--- config.mk ---
export PLATFORM = ihp-sg13g2
export DESIGN_NAME = vec_decrypt_unit
export DESIGN_NICKNAME = d
export VERILOG_FILES = /design/src/rtl/vec_decrypt_unit.sv
export SDC_FILE = /design/constraint.sdc
export NUM_CORES = 1
export LEC_CHECK = 0
export BUFFER_PORTS_ARGS = -buffer_cell sg13g2_buf_2
export CORE_MARGIN = 24
export CORE_UTILIZATION = 52
export CTS_CLUSTER_SIZE = 5
export DETAILED_ROUTE_END_ITERATION = 12
export GPL_ROUTABILITY_DRIVEN = 0
export HOLD_SLACK_MARGIN = 0.12
export PLACE_DENSITY = 0.88
export SKIP_CTS_REPAIR_TIMING = 1
export SYNTH_ARGS = -nofsm -noshare
export SYNTH_HDL_FRONTEND = slang
export SYNTH_SLANG_ARGS = --single-unit
export TNS_END_PERCENT = 100
--- constraint.sdc ---
create_clock -name clk -period 1.3 [get_ports clk]
set_clock_uncertainty 0.15 [all_clocks]
set_input_delay 0.195 -clock clk [delete_from_list [all_inputs] [get_ports clk]]
set_output_delay 0.195 -clock clk [all_outputs]
set_load 0.02 [all_outputs]
--- src/rtl/vec_decrypt_unit.sv ---
// ============================================================================
// vec_decrypt_unit
// ----------------------------------------------------------------------------
// Multi-cycle inverse of the 8-lane vector encrypt datapath. Recovers a 64-bit
// plaintext vector (8 lanes x 8 bits) from a ciphertext vector by undoing the
// encrypt steps in reverse order, one step per cycle:
//   XOR with XOR_KEY  ->  subtract lane key mod 256  ->  rotate-right by SHIFT
// Each step can be individually disabled through in_mask; a disabled step
// still occupies its cycle, so latency does not depend on the mask.
//
// Ports:
//   clk         rising-edge clock
//   rst         asynchronous, active-low reset
//   in_valid    ciphertext vector valid
//   in_ready    block can accept a vector (high only when idle)
//   in_vec      ciphertext, lane i = [8i+7:8i]
//   in_mask     step enables: [2] XOR, [1] SUB, [0] ROT
//   out_valid   plaintext result valid
//   out_ready   downstream accepts the result
//   out_vec     plaintext result (holds last value until the next result)
//   busy        high whenever the block is not idle
//   done_count  completed output handshakes, wraps FFFF -> 0000
// ============================================================================
module vec_decrypt_unit #(
    parameter int unsigned  SHIFT   = 3,
    parameter logic [7:0]   XOR_KEY = 8'hAC,
    parameter logic [63:0]  ADD_KEY = 64'hEE439ADB03C9F70D
) (
    input  logic        clk,
    input  logic        rst,
    input  logic        in_valid,
    output logic        in_ready,
    input  logic [63:0] in_vec,
    input  logic [2:0]  in_mask,
    output logic        out_valid,
    input  logic        out_ready,
    output logic [63:0] out_vec,
    output logic        busy,
    output logic [15:0] done_count
);

    // ------------------------------------------------------------------------
    // State encoding
    // ------------------------------------------------------------------------
    localparam logic [2:0] ST_IDLE = 3'd0;
    localparam logic [2:0] ST_XOR  = 3'd1;
    localparam logic [2:0] ST_SUB  = 3'd2;
    localparam logic [2:0] ST_ROT  = 3'd3;
    localparam logic [2:0] ST_DONE = 3'd4;

    // Rotate amount reduced to a lane width so out-of-range values cannot
    // produce a zero result instead of a rotation.
    localparam int unsigned ROT_AMT = SHIFT % 8;

    // ------------------------------------------------------------------------
    // Registers
    // ------------------------------------------------------------------------
    logic [2:0]  state_q,      state_d;
    logic [63:0] w_q,          w_d;
    logic [2:0]  mask_q,       mask_d;
    logic [63:0] out_vec_q,    out_vec_d;
    logic        out_valid_q,  out_valid_d;
    logic [15:0] done_count_q, done_count_d;

    // ------------------------------------------------------------------------
    // Per-lane datapath results (computed from the working register)
    // ------------------------------------------------------------------------
    logic [63:0] xor_res;
    logic [63:0] sub_res;
    logic [63:0] rot_res;

    // Rotate right within one 8-bit lane. Doubling the lane and shifting the
    // 16-bit value keeps SHIFT = 0 an identity without a special case.
    function automatic logic [7:0] lane_rotr(input logic [7:0] b);
        logic [15:0] dbl;
        dbl = {b, b} >> ROT_AMT;
        return dbl[7:0];
    endfunction

    always_comb begin
        xor_res = '0;
        sub_res = '0;
        rot_res = '0;
        for (int unsigned i = 0; i < 8; i++) begin
            xor_res[8*i +: 8] = w_q[8*i +: 8] ^ XOR_KEY;
            // 8-bit subtraction per lane: the borrow is dropped, never
            // propagated into the neighbouring lane.
            sub_res[8*i +: 8] = w_q[8*i +: 8] - ADD_KEY[8*i +: 8];
            rot_res[8*i +: 8] = lane_rotr(w_q[8*i +: 8]);
        end
    end

    // ------------------------------------------------------------------------
    // Next-state logic
    // ------------------------------------------------------------------------
    always_comb begin
        state_d      = state_q;
        w_d          = w_q;
        mask_d       = mask_q;
        out_vec_d    = out_vec_q;
        out_valid_d  = out_valid_q;
        done_count_d = done_count_q;

        case (state_q)
            ST_IDLE: begin
                if (in_valid) begin
                    w_d     = in_vec;
                    mask_d  = in_mask;
                    state_d = ST_XOR;
                end
            end

            ST_XOR: begin
                if (mask_q[2]) begin
                    w_d = xor_res;
                end
                state_d = ST_SUB;
            end

            ST_SUB: begin
                if (mask_q[1]) begin
                    w_d = sub_res;
                end
                state_d = ST_ROT;
            end

            ST_ROT: begin
                // The final value goes straight into the output register so
                // out_vec is already correct in the first DONE cycle and stays
                // frozen afterwards, independent of later use of w.
                if (mask_q[0]) begin
                    w_d = rot_res;
                end
                out_vec_d   = mask_q[0] ? rot_res : w_q;
                out_valid_d = 1'b1;
                state_d     = ST_DONE;
            end

            ST_DONE: begin
                if (out_ready) begin
                    out_valid_d  = 1'b0;
                    done_count_d = done_count_q + 16'd1;
                    state_d      = ST_IDLE;
                end
            end

            default: begin
                out_valid_d = 1'b0;
                state_d     = ST_IDLE;
            end
        endcase
    end

    // ------------------------------------------------------------------------
    // State registers
    // ------------------------------------------------------------------------
    always_ff @(posedge clk or negedge rst) begin
        if (!rst) begin
            state_q      <= ST_IDLE;
            w_q          <= '0;
            mask_q       <= '0;
            out_vec_q    <= '0;
            out_valid_q  <= 1'b0;
            done_count_q <= '0;
        end else begin
            state_q      <= state_d;
            w_q          <= w_d;
            mask_q       <= mask_d;
            out_vec_q    <= out_vec_d;
            out_valid_q  <= out_valid_d;
            done_count_q <= done_count_d;
        end
    end

    // ------------------------------------------------------------------------
    // Outputs
    // ------------------------------------------------------------------------
    assign in_ready   = (state_q == ST_IDLE);
    assign busy       = (state_q != ST_IDLE);
    assign out_valid  = out_valid_q;
    assign out_vec    = out_vec_q;
    assign done_count = done_count_q;

endmodule

# [Word-level counts from Yosys, hierarchy flattened]
# Index checks and enable logic that the tools add are counted.
[totals] elab_cells=55 output_inout_bits=83 regBits=151
[op_classes] eq_ne=8 muxes=10 n_reduce_logical=11 n_addsub=9 bitwise=10
[op_table] operator="two-way mux 64 bit" n=4
[op_table] operator="case mux 64 bit (4 select lines)" n=1
[op_table] operator="subtractor 8 bit, second input constant" n=5
[op_table] operator="NOT 4 bit" n=8
[op_table] operator="adder 16 x 1 -> 16 bit, second input constant" n=1
[op_table] operator="case mux 3 bit (5 select lines)" n=1
[op_table] operator="inequality test 2 bit, second input constant" n=4
[op_table] operator="AND reduction 2 bit" n=4
[op_table] operator="AND reduction 4 bit" n=2
[op_table] operator="subtractor 8 x 2 -> 8 bit, second input constant" n=1
[op_table] operator="subtractor 8 x 4 -> 8 bit, second input constant" n=1
[op_table] operator="subtractor 8 x 7 -> 8 bit, second input constant" n=1
[op_table] operator="== test 3 x 2 -> 1 bit, second input constant" n=2
[op_table] operator="two-way mux 3 bit" n=2
[op_table] operator="nonzero test 3 bit" n=2
[op_table] operator="nonzero test 4 bit" n=1
[op_table] operator="== test 3 x 1 -> 1 bit, second input constant" n=1
[op_table] operator="== test 3 bit, second input constant" n=1
[op_table] operator="zero test 3 bit" n=1
[op_table] operator="case mux 1 bit (3 select lines)" n=1
[op_table] operator="OR reduction 3 bit" n=1
[op_table] operator="NOT 1 bit" n=2
[op_table] operator="two-way mux 1 bit" n=1

# [Depth between registers and ports, before layout]
# Gate-level depths: netlist of the first run.
[logic_depth] word_depth=4 ltp_mapped=10

# [Worst setup path before layout of the first run]
# No wires, ideal clock.
[synth_timing] kind="register -> register" start="reg state_q[0]" end="reg done_count_q[15] (netlist: done_count[15])" slack_ns=-0.063 required_time_ns=1.026 synth_period_minus_slack_ns=1.363 stages_incl_launch_ff=9 setup_ns=0.124 t_arrival_ns=1.089 path_cell_list="dfrbpq_1 > buf_8 > or2_1 > buf_4 > nor4_2 > and2_1 > buf_8 > nand4_1 > xnor2_1"
[synth_between] elab_chain_cells=2
[synth_lines] item="start, declared" line="58" source="logic [2:0] state_q, state_d;"
[synth_lines] item="start signal, assigned" line="166" source="state_q <= state_d;"
[synth_lines] item="== test 3 bit" line="104" source="case (state_q)"
[synth_lines] item="AND reduction 2 bit (no line)"
[synth_lines] item="end signal, assigned" line="171" source="done_count_q <= done_count_d;"
[synth_lines] item="end, declared" line="63" source="logic [15:0] done_count_q, done_count_d;"
# Every way passes these cells.
# A chain may end at the register's enable or synchronous reset.

# [Final worst setup path of the first run]
[layout_timing] start="reg state_q[1]" end="reg w_q[22]"
[layout_between] elab_chain_cells=3 word_cells_on_any_way=10
[layout_lines] item="== test 3 x 2 -> 1 bit, or another cell as far along" line="104"
[layout_lines] item="inequality test 2 bit (no line), or another cell as far along"
[layout_lines] item="AND reduction 4 bit (no line)"
[layout_lines] item="end signal, assigned" line="167" source="w_q <= w_d;"
[layout_lines] item="end, declared" line="59" source="logic [63:0] w_q, w_d;"
# Parallel ways exist; a longest one is shown, timed or not.

==> results of run 1 <==
cell usage after synthesis, drive strengths merged, types with 7 or more instances:
library cell	number
a21o	51
a21oi	77
a221oi	51
a22oi	14
and2	17
buf	110
dfrbpq	151
inv	32
mux2	61
nand2	76
nand2b	48
nand3	9
nand4	10
nor2	64
nor2b	11
nor3	18
o21ai	132
or2	7
xnor2	12
layout by cell type (no fill, tap or decap):
cell type and count:
nand2b_1 45, or4_1 1, buf_2 195, nand2_2 2
dfrbpq_1 141, or2_1 7, o21ai_1 132, buf_4 32
nor2b_1 11, a21oi_1 59, nand2b_2 3, or3_1 3
nor3_2 3, xor2_1 4, nor2_1 59, mux2_1 61
a21o_1 51, xnor2_1 12, nor4_1 1, a21oi_2 18
dfrbpq_2 10, and2_2 3, nor3_1 15, a22oi_1 14
nand4_1 10, a221oi_1 51, nor2_2 5, buf_16 16
and3_1 1, inv_1 41, and4_1 1, nand2_1 74
nand3_1 9, and2_1 14, nand3b_1 3, nor4_2 1
buf_8 69, dlygate4sd3_1 70, buf_1 131
metal layers:
metal   up-vias  GRT usage [%]  wire length, um
Metal3      616          16.23            18360
Metal5        -              0               44
Metal4       14         0.3813             4013
Metal2     4436          27.34            22300
Metal1     4338              -                -
layout make-up:
type | count | area, um^2
Fill cell | 1173 | 7858
Sequential cell | 151 | 7415
Multi-Input combinational cell | 673 | 7216
Timing Repair Buffer | 464 | 5176
Clock buffer | 49 | 1504
Inverter | 32 | 174.2
Clock inverter | 9 | 48.99
stage by stage:
step	instance area, um^2	power (mW)	utilization, %	setup slack (ns)	TNS, ns
floorplan	15600	16.71	-	-0.03603	-0.03603
global placement	18300	20.56	62.27	-0.02500	-0.06539
detailed placement	18310	20.94	62.30	-0.06435	-1.939
CTS	19860	26.37	67.58	-0.1424	-2.919
global route	21540	29.05	73.27	-0.1898	-5.444
finish	21540	27.87	73.27	-0.1171	-2.238
power by group through the flow:
| stage | combinational [mW] | clock (mW) | sequential [mW] |
|---|---|---|---|
| 6_report | 12.3 | 5.34 | 10.2 |
| 5_1_grt | 13.1 | 5.56 | 10.3 |
| 3_5_place_dp | 10.8 | 0 | 10.1 |
| 3_3_place_gp | 10.5 | 0 | 10.1 |
| 4_1_cts | 10.9 | 5.31 | 10.1 |
| 2_1_floorplan | 6.63 | 0 | 10.1 |
registers in the layout, indices dropped and copies added, names as in the netlist:
register and count:
out_vec 64, done_count 16, w_q 64, state_q 3, out_valid 1, mask_q 3
worst max-delay path: stages (launching register included):
cell and delay [ns]:
dfrbpq_2 0.23, nand2b_1 0.14, nand2b_2 0.16, buf_2 0.14
buf_1 0.14, nor2_1 0.11, a221oi_1 0.12, o21ai_1 0.11
worst paths after layout:
path	end	slack, ns
min	done_count[15]	0.13
max in group asynchronous	w_q[8]	0.06
min in group asynchronous	w_q[26]	0.44
max reg2reg	w_q[22]	-0.12
max	w_q[22]	-0.12
min reg2reg	done_count[15]	0.13
cells by family after synthesis:
family | Yosys count
AND/OR/NAND/NOR | 271
multiplexers | 61
AO/OA/AOI/OAI | 325
buffers and inverters | 142
XOR/XNOR | 16
flip-flops | 151
==> impl_summary.md, run 1 <==
Run status
The run finished, with violations left. The checks that failed: max-fanout violations, negative setup slack.

Global routing
The pin count of the biggest net entering global routing is 17. The total grt overflow is 0. Global routing used 10.68% of the available tracks across all layers. The number of antenna violations at the first check in global routing is 0. The via count of the first global-routing pass is 8324. The global-route wire length before repair is 59960 um.

Min path
The launch point of the worst hold path is done_count[15]. The path category of the worst min-delay check is reg -> reg. The instance count along the most critical hold path is 1.

Timing
The count of final max-slew check failures is 0. In this run the tightest slew margin relative to its limit is 87.79%. At the pin with the least slew margin, the transition time is 0.3061 ns. The smallest hold slack is 0.1260 ns. Timing would allow up to 705.7 MHz. Setup violations remaining at the end of the flow were counted as 56.

The clock period minus final worst setup slack is 1.417 ns. Setup repair after global routing could not meet its margin everywhere. In the finished design, the share of the clock period the worst path needs comes to 109.0%. The count of endpoints failing hold in the final timing report is 0. Setup slack on the critical path of the routed design comes to -0.1171 ns. The max-fanout violation count is 1.

Clock tree
In this run the deepest clock path goes through 3 buffers. The number of clock buffers added by TritonCTS is 49. The clock latency reported for the late side of the worst-skew pair is 0.38 ns. The clock slew at the register clock pins of the worst setup and hold paths is 0.03 ns. TritonCTS built the clock tree. CTS placed an instance of buf_8 at the clock tree root. The H-tree level count is 5. For this design, the sink count on the clock tree is 151.

Floorplanning
The die covers 0.04890 mm^2. From left edge to right edge, the die measures 221.1 um. After floorplanning, the core was divided into 45 placement rows.

The count of inserted tapcells is 0. The area inside the core boundary is 0.02939 mm^2. For this design the top-level I/O count stands at 154. From bottom edge to top edge, the die measures 221.1 um. The initial utilization of the core area, before any placement, comes to 53.02%.

Cells and area
0 antenna diodes ended up in the layout. The post-layout instance count excluding filler cells is 1378. Of the cells placed in the final design, the portion with a size suffix greater than 1 is 25.91%. The relative area change from synthesis to final layout is 38.17%.

At the end of the flow, the number of nets in the layout was 1442.

Logic synthesis
The flip-flop and latch count after synthesis is 151. The library cell occupying the most area in the post-synthesis netlist is dfrbpq_1. The compound-gate portion of the synthesized area is 22.05%. After synthesis, the largest area contributor takes up 47.46% of total cell area. The post-synthesis share of cell area spent on and, or, nand and nor gates is 14.66%. Of the post-synthesis cell area, the part taken by muxes is 7.102%. Summing the sequential cell areas from Yosys gives 47.46% of the chip area. The count of mapped cells out of synthesis is 966. The primary flip-flop cell chosen by synthesis mapping is dfrbpq_1. Yosys attributes the largest share of cell area to dfrbpq_1 47%, o21ai_1 7.7%, mux2_1 7.1%.

For this run, the number of Yosys warnings is 1. The synthesized netlist net count is 1037. The synthesized netlist devotes 1.490% of its cell area to XOR and XNOR gates. The mean post-synth cell area is 16.13 um^2. The post-synthesis instance area is 0.01559 mm^2. After synthesis, the largest family of logic cells by area is compound AO/OA/AOI/OAI gates.

The unique cell type count in the Yosys netlist is 32.

Power
The leakage power summed over all cells is 705.4 nW. The internal portion of the total power is 18.57 mW. The clock network burns 19.2% of the power. The power share of the sequential group is 36.6%.

Combinational cells account for 44.3% of the total power. Net switching is 33.36% of the power. In this run the power spent charging and discharging nets is 9.296 mW.

The total power divided by cell area is 1294 mW/mm^2. The maximum VDD drop is 43390 uV.

Routing
The number of DRC markers in iteration 0 is 910. After detailed routing, the average wire length per cell comes to 32.45 um. Summing over every cut layer, the via total after detailed routing is 9404. The iteration count of the initial detailed-routing pass is 5. In the routed design, unresolved DRC markers number 0. Using the TritonRoute via totals, the vias-per-cell ratio works out to 6.824. The detail route stage leaves a number of antenna-violating nets equal to 0. The final routed wirelength across all metal layers is 44720 um.

Worst setup path
The startpoint of the worst setup timing path is state_q[1]. The category of the critical setup timing path is reg -> reg. The highest fanout seen on the critical path is 7.

The critical path data required time is 1.39 ns. Data arrives at the worst endpoint at 1.50 ns. STA classifies the critical path endpoint as a register. The critical path startpoint category is a register.

In this run the critical register-to-register path is launched from state_q[1]. The number of cell instances on the worst register-to-register path is 7.

Placed design
The half-perimeter wire length of the detailed placement result is 30210 um. The number of cells in the design after placement is 1234. The count of buffers from port buffering is 153.

Flow run
The tool flagged a number of max-cap violations equal to 0.
Power figures use the tool's default switching activity.
==> run 2, diff against run 1 <==
CAP_MARGIN = 20   (was default)
TNS_END_PERCENT = 50   (was 100)
==> run 2 against run 1 <==
The flow still finishes with violations (max-fanout violations, negative setup slack). Power increased by 1.9%. Count of clock-buffer cells in the layout unchanged. Die area unchanged. Wire length increased by 4.2%. Maximum frequency decreased by 4.6%. Critical path type unchanged. Largest power group unchanged.
==> impl_summary.md, run 2 (synthesized netlist as in run 1, its figures left out) <==
Run status
The run finished, with violations left. The checks that failed: max-fanout violations, negative setup slack.

Cells and area
The post-layout utilization of the core is 75.01% (+1.7 points). The number of antenna diodes is 0 (unchanged). The post-layout instance count excluding filler cells is 1403 (+1.8%).

From synthesis to final layout, the design area changed by 41.47%. The area of all placed cells without fillers came to 0.02205 mm^2 (+2.4%). The number of nets in the final layout was 1467 (+1.7%). The proportion of layout cells with a drive suffix above 1 is 27.23% (+1.3 points). In the layout the commonest cells are 187 x buf_2, 153 x buf_1, 143 x dfrbpq_1, 132 x o21ai_1, 82 x buf_8. Leaving out fill and tap cells, the most frequent cell in the layout is buf_2.

Clock tree
Clock tree synthesis selected as its root buffer the cell buf_8. The clock slew at the register clock pins of the worst setup and hold paths was 0.03 ns (about the same). The H-tree level count is 5 (unchanged).

The number of buffers added by the clock tree synthesis step is 49 (unchanged). The maximum root-to-sink buffer count came to 3 (unchanged). The clock latency reported for the late side of the worst-skew pair was 0.38 ns (about the same). The number of sinks driven by the clock tree is 151 (unchanged).

The clock tree from TritonCTS is built.

Global routing
The global-route wire length before repair is 60470 um (+0.84%). The total grt overflow came to 0 (unchanged). The number of antenna violations at the first check in global routing is 0 (unchanged). The total global-route track usage is 10.80% (+0.13 points).

The via count of the first global-routing pass is 8541 (+2.6%). The pin count of the biggest net entering global routing is 17 (unchanged).

Routing
The number of remaining DRC errors is 0 (unchanged). The final routed wirelength across all metal layers came to 46590 um (+4.2%). The number of DRC markers in iteration 0 is 930 (+2.2%). The post-detailed-route via-to-cell ratio is 6.959 (+2.0%). The residual antenna-violating net count after detailed routing is 0 (unchanged).

The via count is 9764 (+3.8%). The iteration count of the initial detailed-routing pass is 5 (unchanged). The routed wirelength normalized by instance count is 33.21 um (+2.3%).

Worst setup path
The category of the critical setup timing path is reg -> reg. The kind of end point of the critical path is a register. The critical path startpoint category is a register. The arrival time at the worst endpoint is 1.57 ns (+0.07 ns). The number of cell instances on the worst register-to-register path is 8 (+1).

The reg-to-reg endpoint is w_q[10]. The register-to-register path setup slack was -0.19 ns (-0.07 ns). The highest fanout seen on the critical path came to 8 (+1).

The startpoint identified for the worst register-to-register timing path is state_q[1]. The startpoint of the worst setup timing path is state_q[1]. The critical path data required time was 1.38 ns (about the same).

Timing
The count of final max-slew check failures came to 0 (unchanged). Setup repair after global routing could not meet its margin everywhere. The total of endpoints with negative setup slack in the final report is 65 (+16%). The worst slew margin relative to its limit is 88.33% (+0.53 points).

The clock period minus final worst setup slack is 1.485 ns (+0.06830 ns). The max-fanout violation count is 1 (unchanged). The setup slack after layout was -0.1854 ns (-0.06830 ns). The count of endpoints failing hold in the final timing report was 0 (unchanged). The achievable clock frequency is 673.2 MHz (-4.6%). The actual transition at the worst max-transition pin is 0.2927 ns (-0.01332 ns). The share of the clock period used by the worst path after layout was 114.3% (+5.3 points).

Placed design
The half-perimeter wire length of the detailed placement result is 31050 um (+2.8%). The count of buffers from port buffering was 153 (unchanged). The number of cells in the design after placement came to 1249 (+1.2%). The post-place instance area came to 0.01838 mm^2 (+0.37%).

Power
The leakage power summed over all cells is 699.2 nW (-0.88%). The maximum VDD drop is 20690 uV (-52%). The total power divided by cell area is 1288 mW/mm^2 (-0.50%).

Floorplanning
The vertical die dimension is 221.1 um (unchanged). The count of inserted tapcells is 0 (unchanged). The overall die area is 0.04890 mm^2 (unchanged). The die span in x is 221.1 um (unchanged). The starting density of the core was 53.02% (unchanged).

The cell row count is 45 (unchanged). The number of primary I/O pins came to 154 (unchanged). The area inside the core boundary is 0.02939 mm^2 (unchanged).

Min path
In this run the worst hold path is classified as reg -> reg. The worst hold path begins at done_count[15]. The path with the worst hold slack has its endpoint at done_count[15].

The instance count along the most critical hold path came to 1 (unchanged).

Flow run
The number of maximum-capacitance violations is 0 (unchanged).
==> run 2: cell count changes in the layout (fill, tap and decap cells not counted), moves of 3 or more <==
cell and delta:
a21oi_1 -18, a21oi_2 +18, buf_1 +22, buf_2 -8
buf_4 -3, buf_8 +13
==> run 2: cell type report <==
type	count	area [um^2]
Sequential cell	151	7412
Fill cell	1072	7345
Inverter	32	181.4
Clock inverter	9	48.99
Multi-Input combinational cell	673	7330
Clock buffer	49	1504
Timing Repair Buffer	489	5572
==> run 2: how the worst max path moves through the flow <==
| stage | endpoint | slack, ns | cells past startpoint |
|---|---|---|---|
| 2_1_floorplan | done_count[15] | -0.04 | 6 |
| 3_3_place_gp | w_q[52] | -0.02 | 8 |
| 3_5_place_dp | w_q[53] | -0.29 | 8 |
| 4_1_cts | out_vec[36] | -0.31 | 8 |
| 5_1_grt | w_q[58] | -0.26 | 7 |
| 6_report | w_q[10] | -0.19 | 8 |
==> run 2: metal layers <==
metal | vias to the layer above | track usage [%] | wire, um
Metal3 | 771 | 16.05 | 18500
Metal1 | 4394 | - | -
Metal5 | - | 0 | 154
Metal4 | 13 | 0.9896 | 5439
Metal2 | 4586 | 27.53 | 22500
==> run 2: where the power goes <==
part	internal, mW	switching (mW)
Sequential	9.08	1.06
Clock	3.67	1.72
Combinational	6.09	6.77
==> run 2: critical path, stage by stage, from the launching register on <==
cell,delay (ns)
dfrbpq_2,0.20
buf_8,0.09
mux2_1,0.14
nor2_1,0.06
or3_2,0.23
buf_4,0.13
buf_8,0.09
o21ai_1,0.15
o21ai_1,0.11
==> run 2: stage by stage <==
stage          power (mW)  hold slack [ns]  setup WS, ns  setup TNS (ns)
6_report            28.39           0.1295       -0.1854          -3.479
3_3_place_gp        20.58           0.1208      -0.01708         -0.1713
5_1_grt             29.55           0.1491       -0.2592          -9.969
4_1_cts             26.44          -0.1568       -0.3062          -14.75
3_5_place_dp        21.00           0.1238       -0.2891          -12.05
2_1_floorplan       16.70           0.1184      -0.04483        -0.04874
==> run 3, diff against run 2 <==
CELL_PAD_IN_SITES_DETAIL_PLACEMENT = 1   (was default)
CELL_PAD_IN_SITES_GLOBAL_PLACEMENT = 1   (was default)
CORE_UTILIZATION = 29   (was 52)
PLACE_DENSITY = 0.67   (was 0.88)
==> run 3 against run 2 <==
The run still ends with max-fanout violations, negative setup slack unresolved. Count of clock-buffer cells in the layout grew 1. Power grew 4.9%. Combinational power grew 11%. Global-route usage shrank 3.2 points. Sequential power is essentially flat. Register-to-register slack gained 0.11 ns. Clock power grew 0.7%. Non-clock buffer count grew 39. Sequential share of layout area shrank 1.3 points. Wire length grew 2.7%. Critical path depth shrank 4. Largest cell class unchanged. Highest routed layer unchanged.
==> impl_summary.md, run 3 (synthesized netlist as in run 1, its figures left out) <==
Timing
Setup repair after global routing could not meet its margin everywhere. The count of endpoints failing hold in the final timing report is 0 (unchanged). The share of the clock period used by the worst path after layout was 107.2% (-7.1 points). The accumulated negative setup slack was -1.016 ns (+2.463 ns).

The clock period minus final worst setup slack is 1.393 ns (-0.09230 ns). The setup slack after layout is -0.09306 ns (+0.09230 ns). The smallest hold slack is 0.1332 ns (+0.003661 ns). The max-fanout violation count is 1 (unchanged). The actual transition at the worst max-transition pin is 0.2700 ns (-0.02273 ns).

The count of final max-slew check failures came to 0 (unchanged). The worst slew margin relative to its limit was 89.23% (+0.91 points). The total of endpoints with negative setup slack in the final report is 36 (-45%). The achievable clock frequency is 717.8 MHz (+6.6%).

Placed design
The post-place instance area was 0.01876 mm^2 (+2.1%). The count of buffers from port buffering came to 153 (unchanged). The number of cells in the design after placement is 1275 (+2.1%). The setup slack after placement is -0.08912 ns (+0.1999 ns).

The half-perimeter wire length of the detailed placement result is 35900 um (+16%).

Routing
The total Metal3 wirelength after detailed routing was 20910 um (+13%). The via count is 8888 (-9.0%). The final routed wirelength across all metal layers came to 47830 um (+2.7%). The post-detailed-route via-to-cell ratio is 6.159 (-11%). The wire length on Metal2 is 25760 um (+14%).

The number of DRC markers in iteration 0 was 454 (-51%). The number of remaining DRC errors is 0 (unchanged). The routed wirelength normalized by instance count was 33.14 um (-0.19%). The routed length on Metal4 is 1146 um (-79%). The iteration count of the initial detailed-routing pass came to 4 (-1). The residual antenna-violating net count after detailed routing was 0 (unchanged).

Clock tree
The number of buffers added by the clock tree synthesis step was 49 (unchanged). The maximum root-to-sink buffer count came to 3 (unchanged). The clock slew at the register clock pins of the worst setup and hold paths is 0.03 ns (about the same).

The clock tree from TritonCTS is built. The number of sinks driven by the clock tree is 151 (unchanged). The H-tree level count came to 5 (unchanged). The cell chosen for the clock root is buf_8.

The clock latency reported for the late side of the worst-skew pair is 0.37 ns (about the same).

Floorplanning
The die span in x came to 279.8 um (+27%). The starting density of the core came to 29.70% (-23 points). The vertical die dimension is 279.8 um (+27%). The number of primary I/O pins is 154 (unchanged). The overall die area is 0.07830 mm^2 (+60%). The count of inserted tapcells is 0 (unchanged). The area inside the core boundary is 0.05247 mm^2 (+79%). The cell row count is 60 (+33%).

Worst setup path
STA classifies the critical path endpoint as an output pin. The critical path startpoint category is a register. The highest fanout seen on the critical path is 7 (-1). The category of the critical setup timing path is reg -> out. The arrival time at the worst endpoint is 1.05 ns (-0.52 ns). The critical path data required time came to 0.95 ns (-0.43 ns).

Flow run
The number of maximum-capacitance violations is 0 (unchanged).

Cells and area
The proportion of layout cells with a drive suffix above 1 is 27.72% (+0.49 points). The number of nets in the final layout is 1506 (+2.7%). The commonest non-fill, non-tap cell in the layout is buf_2. The fill cell total of the finished layout is 3557 (+230%).

The area of all placed cells without fillers is 0.02297 mm^2 (+4.2%). In the layout the commonest cells are 183 x buf_2, 176 x buf_1, 142 x dfrbpq_1, 132 x o21ai_1, 95 x buf_8. The number of antenna diodes is 0 (unchanged).

The post-layout instance count excluding filler cells is 1443 (+2.9%). The post-layout utilization of the core came to 43.77% (-31 points). The relative area change from synthesis to final layout is 47.37%.

Run status
The run finished, with violations left. The final reports fail on max-fanout violations, negative setup slack.

Power
The total power draw is 29.77 mW (+4.9%). The total power divided by cell area came to 1296 mW/mm^2 (+0.66%). The leakage power summed over all cells is 1918 nW (+170%). The maximum VDD drop is 16990 uV (-18%).

Global routing
The total grt overflow is 0 (unchanged). Metal2 is the most crowded layer. The total global-route track usage came to 7.597% (-3.2 points).

The global routing Metal2 resource utilization came to 18.73% (-8.8 points). The via count of the first global-routing pass was 9090 (+6.4%). The global routing usage on Metal4 came to 0% (-0.99 points). The pin count of the biggest net entering global routing is 17 (unchanged). The global-route wire length before repair was 67590 um (+12%). The Metal3 capacity usage during global routing is 12.30% (-3.7 points). The number of antenna violations at the first check in global routing came to 0 (unchanged).

Min path
The path class of the tightest hold or removal check is reg -> reg.
run 3: per-layer routing:
layer | vias to the layer above | part of all wire, %
Metal1 | 4469 | -
Metal2 | 4261 | 54
Metal3 | 156 | 44
Metal4 | 2 | 2.4
Metal5 | - | 0.025
run 3: layout make-up:
type	instances	area [um^2]	share of cell area [%]
clock buffers	50	1511	6.580
clock inverters	9	48.99	0.2133
multi-input cells	673	7319	31.87
inverters	32	188.7	0.8216
repair buffers	528	6486	28.24
flip-flops and latches	151	7414	32.28
run 3: final timing paths:
kind | to | cells past startpoint | from | slack [ns]
max in group asynchronous | done_count[7] | 4 | rst | 0.18
worst min-delay path | out_vec[56] | 2 | out_vec[56] | 0.13
min in group asynchronous | w_q[57] | 2 | rst | 0.33
worst max-delay path | in_ready | 4 | state_q[0] | -0.09
worst min register to register | out_vec[56] | 2 | out_vec[56] | 0.13
worst max register to register | w_q[0] | 9 | state_q[2] | -0.08
run 3: worst max-delay path: stages (launching register included):
cell and delay, ns:
dfrbpq_2 0.21, buf_2 0.11, nor3_2 0.14, buf_2 0.12, buf_2 0.11
run 3: power breakdown:
part	internal, mW	switching (mW)
registers	9.08	0.977
logic	7.33	6.95
clock network	3.68	1.75
total	20.1	9.68
